$ cat config.mk
export PLATFORM = ihp-sg13g2
export DESIGN_NAME = dmem_arbiter
export DESIGN_NICKNAME = d
export VERILOG_FILES = /design/src/rtl/dmem_arbiter_pkg.sv /design/src/rtl/dmem_starve_counter.sv /design/src/rtl/dmem_arbiter.sv
export SDC_FILE = /design/constraint.sdc
export NUM_CORES = 1
export LEC_CHECK = 0
export ABC_AREA = 0
export BUFFER_PORTS_ARGS = -buffer_cell sg13g2_buf_4
export CORE_ASPECT_RATIO = 1.4
export CORE_MARGIN = 20
export CORE_UTILIZATION = 25
export DETAILED_ROUTE_END_ITERATION = 8
export SLEW_MARGIN = 5
export SYNTH_ARGS = -nofsm -noshare
export SYNTH_HDL_FRONTEND = slang
export SYNTH_SLANG_ARGS = --single-unit
$ cat constraint.sdc
create_clock -name clk_i -period 1.1 [get_ports clk_i]
set_input_delay 0.165 -clock clk_i [delete_from_list [all_inputs] [get_ports clk_i]]
set_output_delay 0.165 -clock clk_i [all_outputs]
set_load 0.02 [all_outputs]
$ cat src/rtl/dmem_arbiter_pkg.sv
// Shared types and constants for the data-memory arbiter.
package dmem_arbiter_pkg;

    // Debug-side access state
    typedef enum logic [1:0] {
        StIdle  = 2'd0,
        StWait  = 2'd1,
        StRdata = 2'd2
    } dbg_state_e;

    // Full-word size/sign mask used by the debug loader by default
    localparam logic [3:0] DMEM_MASK_WORD = 4'b1111;

endpackage

$ cat src/rtl/dmem_starve_counter.sv
// Counts consecutive cycles a granted-eligible debug request is blocked by the CPU.
module dmem_starve_counter #(
    parameter int unsigned STARVE_LIMIT = 64,
    parameter int unsigned CNT_W        = 8
) (
    input  logic clk_i,
    input  logic rst_ni,
    input  logic wait_i,     // debug blocked this cycle; low clears the count
    output logic starved_o
);

    localparam logic [CNT_W-1:0] CntMax = {CNT_W{1'b1}};
    localparam logic [CNT_W-1:0] Limit  = CNT_W'(STARVE_LIMIT);

    logic [CNT_W-1:0] cnt_d, cnt_q;
    logic             starved_q;

    // Saturating increment while blocked, clear otherwise
    always_comb begin
        cnt_d = '0;
        if (wait_i) begin
            cnt_d = (cnt_q == CntMax) ? cnt_q : cnt_q + 1'b1;
        end
    end

    // Flag follows the new count so it drops the cycle after a grant
    always_ff @(posedge clk_i or negedge rst_ni) begin
        if (!rst_ni) begin
            cnt_q     <= '0;
            starved_q <= 1'b0;
        end else begin
            cnt_q     <= cnt_d;
            starved_q <= (cnt_d >= Limit);
        end
    end

    assign starved_o = starved_q;

endmodule

$ cat src/rtl/dmem_arbiter.sv
// Shares the data-memory port between the CPU (absolute priority) and a debug master.
module dmem_arbiter
    import dmem_arbiter_pkg::*;
#(
    parameter int unsigned STARVE_LIMIT = 64,
    parameter int unsigned CNT_W        = 8
) (
    input  logic        clk_i,
    input  logic        rst_ni,
    input  logic [31:0] cpu_addr_i,
    input  logic [31:0] cpu_wdata_i,
    input  logic        cpu_memwrite_i,
    input  logic        cpu_memread_i,
    input  logic [3:0]  cpu_sign_mask_i,
    output logic [31:0] cpu_rdata_o,
    input  logic        dbg_req_i,
    input  logic        dbg_we_i,
    input  logic [31:0] dbg_addr_i,
    input  logic [31:0] dbg_wdata_i,
    input  logic [3:0]  dbg_sign_mask_i,
    output logic        dbg_gnt_o,
    output logic        dbg_rvalid_o,
    output logic [31:0] dbg_rdata_o,
    output logic        dbg_starved_o,
    output logic [31:0] mem_addr_o,
    output logic [31:0] mem_wdata_o,
    output logic        mem_memwrite_o,
    output logic        mem_memread_o,
    output logic [3:0]  mem_sign_mask_o,
    input  logic [31:0] mem_rdata_i
);

    dbg_state_e  state_q;
    logic        dbg_rvalid_q;
    logic [31:0] dbg_rdata_q;
    logic        cpu_busy;
    logic        dbg_issue;
    logic        wait_busy;

    assign cpu_busy  = cpu_memread_i | cpu_memwrite_i;
    assign dbg_issue = dbg_req_i & ~cpu_busy & ((state_q == StIdle) | (state_q == StWait));
    assign wait_busy = (state_q == StWait) & dbg_req_i & cpu_busy;

    assign dbg_gnt_o    = dbg_issue;
    assign dbg_rvalid_o = dbg_rvalid_q;
    assign dbg_rdata_o  = dbg_rdata_q;
    // CPU samples this only in the cycle after its own load
    assign cpu_rdata_o  = mem_rdata_i;

    // Issue mux: CPU first, then an eligible debug access, else idle bus
    always_comb begin
        mem_addr_o      = '0;
        mem_wdata_o     = '0;
        mem_memwrite_o  = 1'b0;
        mem_memread_o   = 1'b0;
        mem_sign_mask_o = '0;
        if (cpu_busy) begin
            mem_addr_o      = cpu_addr_i;
            mem_wdata_o     = cpu_wdata_i;
            mem_memwrite_o  = cpu_memwrite_i;
            mem_memread_o   = cpu_memread_i;
            mem_sign_mask_o = cpu_sign_mask_i;
        end else if (dbg_issue) begin
            mem_addr_o      = dbg_addr_i;
            mem_wdata_o     = dbg_wdata_i;
            mem_memwrite_o  = dbg_we_i;
            mem_memread_o   = ~dbg_we_i;
            mem_sign_mask_o = dbg_sign_mask_i;
        end
    end

    // Debug FSM with registered read-return outputs
    always_ff @(posedge clk_i or negedge rst_ni) begin
        if (!rst_ni) begin
            state_q      <= StIdle;
            dbg_rvalid_q <= 1'b0;
            dbg_rdata_q  <= '0;
        end else begin
            dbg_rvalid_q <= 1'b0;
            case (state_q)
                StIdle: begin
                    if (dbg_req_i) begin
                        if (cpu_busy) begin
                            state_q <= StWait;
                        end else if (!dbg_we_i) begin
                            state_q <= StRdata;
                        end
                    end
                end
                StWait: begin
                    if (!dbg_req_i) begin
                        state_q <= StIdle;
                    end else if (!cpu_busy) begin
                        state_q <= dbg_we_i ? StIdle : StRdata;
                    end
                end
                StRdata: begin
                    // Memory returns data the cycle after the read was issued
                    dbg_rdata_q  <= mem_rdata_i;
                    dbg_rvalid_q <= 1'b1;
                    state_q      <= StIdle;
                end
                default: begin
                    state_q <= StIdle;
                end
            endcase
        end
    end

    dmem_starve_counter #(
        .STARVE_LIMIT(STARVE_LIMIT),
        .CNT_W       (CNT_W)
    ) u_starve (
        .clk_i    (clk_i),
        .rst_ni   (rst_ni),
        .wait_i   (wait_busy),
        .starved_o(dbg_starved_o)
    );

endmodule
==> flow_metrics.py, run 1 <==
metrics = {
    "outcome": {
        "run_status": "finished, violations left",
        "failed_checks": "negative setup slack",
    },
    "sta": {
        "grt_setup_unrepaired": "true",
        "final.period_utilization": 1.06,
        "worst-slew-pin-transition_ps": 217,
        "number_of_max_fanout_violations_in_the_final_report": 0,
        "slew_headroom": 0.913,
        "finalSetupTns_ps": -2600,
        "timing.final.ws_setup_ps": -68.5,
        "maxClockFrequency_ghz": 0.856,
        "number_of_setup_violations_in_the_final_report": 64,
        "finalClockSkew_ps": 2.36,
        "final.min_clock_period_ps": 1170,
        "slew_violations": 0,
        "finalHoldViolCount": 0,
    },
    "final_layout": {
        "fillerInstances": 1106,
        "area_taken_by_multi_input_logic_gates_um2": 2060,
        "final_cell_mix": "sg13g2_buf_4, sg13g2_inv_1, sg13g2_nand2_1, sg13g2_o21ai_1, sg13g2_dfrbpq_1",
        "layout-area-overhead-vs-synth_pct": 94.4,
        "final_core_utilization": 0.506,
        "final_layout_size_suffix_gt1_frac": 0.507,
        "layout.cells.most_common": "sg13g2_buf_4",
        "antenna_cells": 0,
        "layout.nets": 861,
        "regArea_um2": 2160,
    },
    "detailed_routing": {
        "post_drt_via_cell_ratio": 4.89,
        "drt_pass1_iterations": 4,
        "detailroute.via_count": 3368,
        "drtIter0Drc": 155,
        "drc_errors": 0,
        "routed_wl_um": 20700,
        "routedWlPerCell_um": 30.1,
        "detail-route-antenna-nets": 0,
    },
    "die": {
        "top_level_ports": 311,
        "core_area_um2": 19500,
        "die_h_um": 209,
        "floorplan.die_area_um2": 33500,
        "floorplan.tapcells": 0,
        "floorplan.die.width_um": 160,
        "initial_utilization": 0.260,
        "fp-row-count": 43,
    },
    "placement": {
        "gp_congestion": 0.685,
        "pre_cts_slack_ps": -145,
        "detailedPlacementHpwl_um": 19100,
        "io_buffer_count": 310,
    },
    "clock_tree": {
        "cts_buffers": 9,
        "clock_insertion_delay_at_the_later_pin_of_the_skew_report_ps": 170,
        "clk_pin_slew_ps": 30,
        "cts_tree": "done",
        "cts-htree-levels": 3,
        "holdBufCountCts": 0,
        "clock-sinks": 44,
        "cts_max_path_buffers": 2,
        "cts-root-buf": "sg13g2_buf_8",
    },
    "synth": {
        "synth-seq-area-share": 0.425,
        "net_count_after_synthesis": 548,
        "synth.lib_cells_used.distinct": 23,
        "synth_area_per_cell_um2": 13.6,
        "synthDominantAreaCellType": "sg13g2_dfrbpq_1",
        "yosys-top-cells-area": "sg13g2_dfrbpq_1, sg13g2_o21ai_1, sg13g2_mux2_1",
        "synthesis.instances": 374,
        "synth-warning-count": 1,
        "yosys.area.top_type_share": 0.425,
        "cell_area_after_synthesis_um2": 5070,
        "synth-seq-cells": 44,
    },
    "setup_path": {
        "critPathBufInv": 4,
        "start_kind": "flip-flop",
        "delay_of_the_slowest_cell_on_the_worst_path_ps": 180,
        "worstSetupEndpointType": "output pin",
        "path_max_fanout": 8,
        "path_delay_family": "buffers and inverters",
        "timing.critical_path.required_ps": 940,
        "cp_slowest_cell": "sg13g2_dfrbpq_1",
        "critical-path-top-cell-by-count": "sg13g2_buf_4",
        "worst_ep_arrival_time_ps": 1000,
        "crit_chain": "nor2b_2, nand2b_1, buf_4, buf_8, buf_4, o21ai_1, buf_4",
        "setup.worst_path.class": "flip-flop to output pin",
    },
    "global_routing": {
        "first_global_vias": 3618,
        "grt-ovfl-total": 0,
        "pin_count_of_the_biggest_net_entering_global_routing": 9,
        "grtUsageTotal": 0.0832,
        "antenna_found_initial": 0,
        "first_pass_grt_wire_length_um": 29600,
    },
    "run": {
        "drv_cap": 0,
    },
    "power": {
        "total_leakage_power_nw": 709,
        "maximum_ir_drop_on_the_vdd_rail_mv": 12.4,
        "power-per-cell-area_nw_per_um2": 552,
    },
    "worst_hold_path": {
        "timing.hold.worst.class": "input pin to flip-flop",
    },
}
## sequential cells by signal, summed over array words and instances, names as in the netlist
name / cells
dbg_rvalid_o: 1
state_q: 2
u_starve.cnt_q: 8
u_starve.starved_o: 1
dbg_rdata_o: 32
## area by class of cell
cell class / instances / area share
multi-input cells: 205 / 0.209
repair buffers: 356 / 0.510
inverters: 71 / 0.0394
clock inverters: 4 / 0.00221
flip-flops and latches: 44 / 0.218
clock buffers: 9 / 0.0215
## cells by family (layout without fill, tap and decap cells)
kind of cell	count (synthesis)	in the layout	synth area share
buffers and inverters	125	440	0.171
and+or+nand+nor	92	92	0.142
muxes	32	32	0.114
xor gates and xnor gates	2	2	0.00572
DFF	44	44	0.425
AOI/OAI and AO/OA	79	79	0.143
## synthesized netlist by cell type (all sizes together)
cell and count:
inv 71, mux2 32, buf 54, xnor2 1
nor3 3, o21ai 69, and3 2, and4 2
a21o 2, xor2 1, and2 2, nand2 71
nand2b 1, a21oi 8, dfrbpq 44, nand4 1
nand3 4, nor2 3, nor2b 2, or2 1
## stage by stage
step | power [mW] | instance area [µm²] | cells | hold WS [ps]
3_5_place_dp | 4.46 | 9550 | 675 | 285
4_1_cts | 5.50 | 9850 | 689 | 146
2_1_floorplan | 3.31 | 5070 | 374 | 221
5_1_grt | 5.68 | 9870 | 689 | 148
3_3_place_gp | 4.44 | 9540 | 674 | 275
6_report | 5.45 | 9870 | 689 | 155
## worst reg2reg max path, delay by kind of cell (launching register included)
family | cells | stage delay [ps]
flip-flops | 1 | 190
AND/OR/NAND/NOR | 1 | 140
multiplexers | 1 | 210
buffers and inverters | 2 | 300
## metal layers
layer,global-route usage,vias to the layer above,wire [µm]
Metal3,0.159,49,11600
Metal1,-,1810,-
Metal4,0.00111,0,402
Metal5,0,-,0
Metal2,0.173,1509,8740
## path summary, 6_finish.rpt
| check | startpoint | endpoint | slack (ps) | cells after the start |
|---|---|---|---|---|
| worst max-delay path | state_q[1] | mem_wdata_o[3] | -70 | 7 |
| worst min register to register | state_q[0] | u_starve.cnt_q[0] | 290 | 2 |
| max in group asynchronous | rst_ni | state_q[1] | 620 | 2 |
| min in group asynchronous | rst_ni | dbg_rdata_o[4] | 200 | 1 |
| worst min-delay path | dbg_we_i | state_q[1] | 160 | 2 |
| worst max register to register | state_q[1] | dbg_rdata_o[7] | 140 | 4 |
## power breakdown
part / switching [mW] / total [mW] / internal [mW]
sequential: 0.100 / 2.65 / 2.55
clock: 0.395 / 1.01 / 0.611
combinational: 0.775 / 1.79 / 1.02
total: 1.27 / 5.45 / 4.18
## what timing repair did
item | 4_1_cts | 5_1_grt
resized for setup | 13 | 3
setup endpoints to repair | 71 | 71
pin swaps | 5 | 5
setup buffers | 1 | 0
No activity file was read; power rests on OpenSTA's default activity.
==> run 2: changes to the inputs <==
- CTS_BUF_LIST: unset -> sg13g2_buf_4 sg13g2_buf_8 sg13g2_buf_16
- MAX_ROUTING_LAYER: unset -> Metal4
==> run 2 against run 1 <==
Net effect: the flow still finishes with violations (negative setup slack); clock-buffer cell count unchanged; core utilization is the same; combinational power barely moved; power is 0.14% higher; register-to-register slack is essentially flat; clock skew is essentially flat; first-iteration DRC count decreased by 19%.
==> flow_metrics.py, run 2 (same netlist as run 1, synthesis figures left out) <==
metrics = {
    "die": {
        "top_level_ports": 311,
        "die_h_um": 209,
        "initial_utilization": 0.260,
        "fp-row-count": 43,
        "floorplan.die.width_um": 160,
        "floorplan.die_area_um2": 33500,
        "core_area_um2": 19500,
        "floorplan.tapcells": 0,
    },
    "setup_path": {
        "rr_startpoint": "state_q[1]",
        "delay_of_the_slowest_cell_on_the_worst_path_ps": 180,
        "critical-path-top-cell-by-count": "sg13g2_buf_4",
        "path_max_fanout": 8,
        "critPathBufInv": 4,
        "path_delay_family": "buffers and inverters",
        "crit_chain": "nor2b_2, nand2b_1, buf_4, buf_8, buf_4, o21ai_1, buf_4",
        "timing.critical_path.required_ps": 940,
        "setup.worst_path.class": "flip-flop to output pin",
        "setup.worst_path.start": "state_q[1]",
        "worstSetupEndpointType": "output pin",
        "start_kind": "flip-flop",
        "cp_slowest_cell": "sg13g2_dfrbpq_1",
        "worst_ep_arrival_time_ps": 1000,
    },
    "sta": {
        "slew_headroom": 0.914,
        "finalClockSkew_ps": 2.01,
        "finalHoldViolCount": 0,
        "finalSetupTns_ps": -2160,
        "maxClockFrequency_ghz": 0.858,
        "final.period_utilization": 1.06,
        "slew_violations": 0,
        "finalHoldWorstSlack_ps": 155,
        "worst-slew-pin-transition_ps": 215,
        "timing.final.ws_setup_ps": -65.8,
        "number_of_setup_violations_in_the_final_report": 64,
        "grt_setup_unrepaired": "true",
        "number_of_max_fanout_violations_in_the_final_report": 0,
        "final.min_clock_period_ps": 1170,
    },
    "outcome": {
        "run_status": "finished, violations left",
        "failed_checks": "negative setup slack",
    },
    "final_layout": {
        "largest_reg_flops": 32,
        "final_core_utilization": 0.506,
        "layoutNonFillerInstCount": 689,
        "antenna_cells": 0,
        "layout-area-overhead-vs-synth_pct": 94.4,
        "layout.nets": 861,
        "final_layout_size_suffix_gt1_frac": 0.507,
        "final_cell_mix": "sg13g2_buf_4, sg13g2_inv_1, sg13g2_nand2_1, sg13g2_o21ai_1, sg13g2_dfrbpq_1",
        "layout.cells.most_common": "sg13g2_buf_4",
        "final_design_area_no_fill_um2": 9870,
    },
    "clock_tree": {
        "holdBufCountCts": 0,
        "cts-htree-levels": 3,
        "clock-sinks": 44,
        "cts-root-buf": "sg13g2_buf_8",
        "clock_insertion_delay_at_the_later_pin_of_the_skew_report_ps": 170,
        "cts_buffers": 9,
        "cts_max_path_buffers": 2,
        "cts_tree": "done",
        "clk_pin_slew_ps": 30,
    },
    "run": {
        "drv_cap": 0,
    },
    "global_routing": {
        "grt-ovfl-total": 0,
        "antenna_found_initial": 0,
        "first_pass_grt_wire_length_um": 29700,
        "first_global_vias": 3673,
        "pin_count_of_the_biggest_net_entering_global_routing": 9,
        "grtUsageTotal": 0.116,
    },
    "power": {
        "total_leakage_power_nw": 709,
        "power-per-cell-area_nw_per_um2": 553,
        "maximum_ir_drop_on_the_vdd_rail_mv": 12.4,
        "fin_total_pwr_mw": 5.46,
    },
    "placement": {
        "gp_congestion": 0.872,
        "pre_cts_slack_ps": -145,
        "postPlaceCellArea_um2": 9550,
        "detailedPlacementHpwl_um": 19100,
        "dp.cells": 675,
        "io_buffer_count": 310,
    },
    "detailed_routing": {
        "routed_wl_um": 20800,
        "post_drt_via_cell_ratio": 4.93,
        "detailroute.via_count": 3399,
        "drtIter0Drc": 126,
        "detail-route-antenna-nets": 0,
        "drt_pass1_iterations": 4,
        "drc_errors": 0,
        "routedWlPerCell_um": 30.2,
    },
    "worst_hold_path": {
        "timing.hold.worst.class": "input pin to flip-flop",
        "min_from": "dbg_we_i",
    },
}
-- run 2: cell counts in the layout (fill, tap and decap cells not counted) --
Identical to the previous run, type by type.
-- run 2: metal layers --
metal	share of wire	vias up	track usage	routed length, µm
Metal1	-	1813	-	-
Metal5	0	-	-	0
Metal4	0.015	0	0.00111	316
Metal3	0.56	50	0.159	11600
Metal2	0.43	1536	0.174	8880
-- run 2: area by class of cell --
| cell class | instances | area (µm²) |
|---|---|---|
| clock buffer | 9 | 212 |
| fill | 1106 | 9640 |
| clock inverter | 4 | 21.8 |
| timing repair buffer | 356 | 5030 |
| inverter | 71 | 388 |
| multi-input combinational | 205 | 2060 |
| sequential | 44 | 2160 |
-- run 2: timing repair --
item,in CTS,in global routing
setup buffers,1,0
setup endpoints to repair,71,71
resized for setup,13,3
pin swaps,5,5
-- run 2: worst register-to-register path: cells and delay by family, from the launching register on --
kind | cells | stage delay [ps]
muxes | 1 | 210
DFF | 1 | 190
and+or+nand+nor | 1 | 140
buffers and inverters | 2 | 300
-- run 2: final timing paths --
path	slack, ps	depth (start not counted)	to
min reg2reg	290	2	u_starve.cnt_q[0]
min in group asynchronous	200	1	dbg_rdata_o[4]
max	-70	7	mem_wdata_o[3]
min	160	2	state_q[1]
max in group asynchronous	620	2	state_q[1]
max reg2reg	140	4	dbg_rdata_o[7]
-- run 2: power breakdown --
| part | switching (mW) | total [mW] | internal [mW] |
|---|---|---|---|
| registers | 0.101 | 2.65 | 2.55 |
| logic | 0.783 | 1.80 | 1.02 |
| clock network | 0.394 | 1.01 | 0.611 |
==> run 3: changes to the inputs <==
- BUFFER_PORTS_ARGS: -buffer_cell sg13g2_buf_4 -> unset
- CORE_MARGIN: 20 -> unset
- DONT_BUFFER_PORTS: unset -> 1
==> run 3 against run 2 <==
Net effect: the run still ends with negative setup slack unresolved; power shrank 17%; non-clock buffer count down 248; fmax increased by 0.62%; via count down 25%; sequential share of layout area rose by 14 points; cell count is 36% lower; critical path type unchanged; largest cell class is now flip-flops and latches.
==> flow_metrics.py, run 3 (same netlist as run 1, synthesis figures left out) <==
metrics = {
    "detailed_routing": {
        "detail-route-antenna-nets": 0,
        "routedWlPerCell_um": 33.8,
        "detailroute.via_count": 2545,
        "routed_wl_um": 14900,
        "drt_pass1_iterations": 4,
        "drc_errors": 0,
        "drtIter0Drc": 69,
        "post_drt_via_cell_ratio": 5.77,
    },
    "clock_tree": {
        "clk_pin_slew_ps": 30,
        "clock_insertion_delay_at_the_later_pin_of_the_skew_report_ps": 170,
        "cts_buffers": 9,
        "cts_max_path_buffers": 2,
        "cts-root-buf": "sg13g2_buf_8",
        "holdBufCountCts": 0,
        "cts_tree": "done",
        "cts-htree-levels": 3,
        "clock-sinks": 44,
    },
    "run": {
        "drv_cap": 0,
    },
    "setup_path": {
        "worst_ep_arrival_time_ps": 990,
        "critPathBufInv": 4,
        "delay_of_the_slowest_cell_on_the_worst_path_ps": 180,
        "cp_num_cells": 7,
        "path_max_fanout": 6,
        "crit_chain": "nor2b_2, nand2b_1, buf_8, buf_1, buf_16, o21ai_1, buf_2",
        "regToRegSetupSlack_ps": 160,
        "setup.worst_path.class": "flip-flop to output pin",
        "path_delay_family": "buffers and inverters",
        "r2r.worst_path.cells": 4,
        "timing.critical_path.required_ps": 940,
        "worstSetupEndpointType": "output pin",
        "cp_slowest_cell": "sg13g2_dfrbpq_2",
        "r2r_end": "dbg_rdata_o[4]",
        "rr_startpoint": "state_q[1]",
        "start_kind": "flip-flop",
    },
    "power": {
        "power-per-cell-area_nw_per_um2": 747,
        "power.combinational.fraction": 0.151,
        "netSwitchingPower_mw": 1.03,
        "intPower_mw": 3.51,
        "clock_power_share": 0.221,
        "sw_frac_of_total": 0.228,
        "fin_total_pwr_mw": 4.54,
        "maximum_ir_drop_on_the_vdd_rail_mv": 9.42,
        "total_leakage_power_nw": 905,
        "pwr-share-seq": 0.628,
    },
    "sta": {
        "slew_headroom": 0.901,
        "final.min_clock_period_ps": 1160,
        "number_of_max_fanout_violations_in_the_final_report": 0,
        "grt_setup_unrepaired": "true",
        "final.period_utilization": 1.05,
        "finalClockSkew_ps": 2.42,
        "finalHoldViolCount": 0,
        "worst-slew-pin-transition_ps": 249,
        "timing.final.ws_setup_ps": -58.6,
        "finalHoldWorstSlack_ps": 48.7,
        "maxClockFrequency_ghz": 0.863,
        "slew_violations": 0,
        "number_of_setup_violations_in_the_final_report": 64,
    },
    "placement": {
        "io_buffer_count": 0,
        "detailedPlacementHpwl_um": 13200,
        "gp_congestion": 0.840,
        "postPlaceCellArea_um2": 5590,
        "dp.cells": 425,
    },
    "final_layout": {
        "final_cell_mix": "sg13g2_buf_2, sg13g2_inv_1, sg13g2_nand2_1, sg13g2_o21ai_1, sg13g2_dfrbpq_1",
        "final_layout_size_suffix_gt1_frac": 0.247,
        "largest_reg_flops": 32,
        "layout.nets": 613,
        "layout.cells.most_common": "sg13g2_buf_2",
        "final_design_area_no_fill_um2": 6080,
        "layout-area-overhead-vs-synth_pct": 19.9,
        "layoutNonFillerInstCount": 441,
        "antenna_cells": 0,
    },
    "die": {
        "top_level_ports": 311,
        "fp-row-count": 44,
        "die_h_um": 204,
        "floorplan.die_area_um2": 31600,
        "floorplan.die.width_um": 155,
        "initial_utilization": 0.254,
        "floorplan.tapcells": 0,
        "core_area_um2": 20000,
    },
    "worst_hold_path": {
        "timing.hold.worst.class": "input pin to flip-flop",
        "holdPathStages": 1,
        "timing.hold.worst_endpoint": "state_q[1]",
        "min_from": "dbg_we_i",
    },
    "outcome": {
        "failed_checks": "negative setup slack",
        "run_status": "finished, violations left",
    },
    "global_routing": {
        "grtUsageTotal": 0.0844,
        "antenna_found_initial": 0,
        "first_global_vias": 2703,
        "first_pass_grt_wire_length_um": 21500,
        "pin_count_of_the_biggest_net_entering_global_routing": 45,
        "grt-ovfl-total": 0,
    },
}
==> run 3: per-stage QoR <==
| stage | utilization | TNS (ps) | worst slack, ps |
|---|---|---|---|
| 2_1_floorplan | - | 0 | 122 |
| 3_3_place_gp | 0.280 | -1310 | -45.6 |
| 3_5_place_dp | 0.280 | -1430 | -70.0 |
| 4_1_cts | 0.296 | -2640 | -76.9 |
| 5_1_grt | 0.305 | -8010 | -156 |
| 6_report | 0.305 | -2100 | -58.6 |
==> run 3: routing by layer <==
layer / global-route usage / wire length, µm / vias up
Metal1: - / - / 1305
Metal2: 0.141 / 7410 / 1191
Metal3: 0.106 / 7360 / 49
Metal4: 0.000564 / 152 / 0
Metal5: - / 0 / -
==> run 3: worst max path at each step <==
stage,startpoint,endpoint
floorplan,cpu_memread_i,mem_addr_o[0]
global placement,dbg_req_i,mem_wdata_o[8]
detailed placement,cpu_memread_i,mem_wdata_o[12]
CTS,state_q[1],mem_addr_o[7]
global route,state_q[1],mem_addr_o[29]
finish,state_q[1],mem_addr_o[30]
==> run 3: power by group through the flow <==
stage	sequential [mW]	combinational (mW)	clock, mW
2_1_floorplan	2.82	0.492	0
3_3_place_gp	2.88	0.632	0
3_5_place_dp	2.89	0.646	0
4_1_cts	2.87	0.666	1.03
5_1_grt	2.89	0.747	1.08
6_report	2.86	0.685	1.00
==> run 3: area by class of cell <==
| cell class | instances | area, µm² |
|---|---|---|
| flip-flops and latches | 44 | 2160 |
| fillers | 1338 | 13900 |
| multi-input cells | 205 | 2060 |
| clock inverters | 4 | 21.8 |
| repair buffers | 108 | 1240 |
| clock buffers | 9 | 212 |
| inverters | 71 | 388 |
==> run 3: timing repair <==
action	4_1_cts	5_1_grt
setup buffers	2	2
endpoints found under the setup margin	71	71
gates resized for setup	13	16
pin swaps	4	7
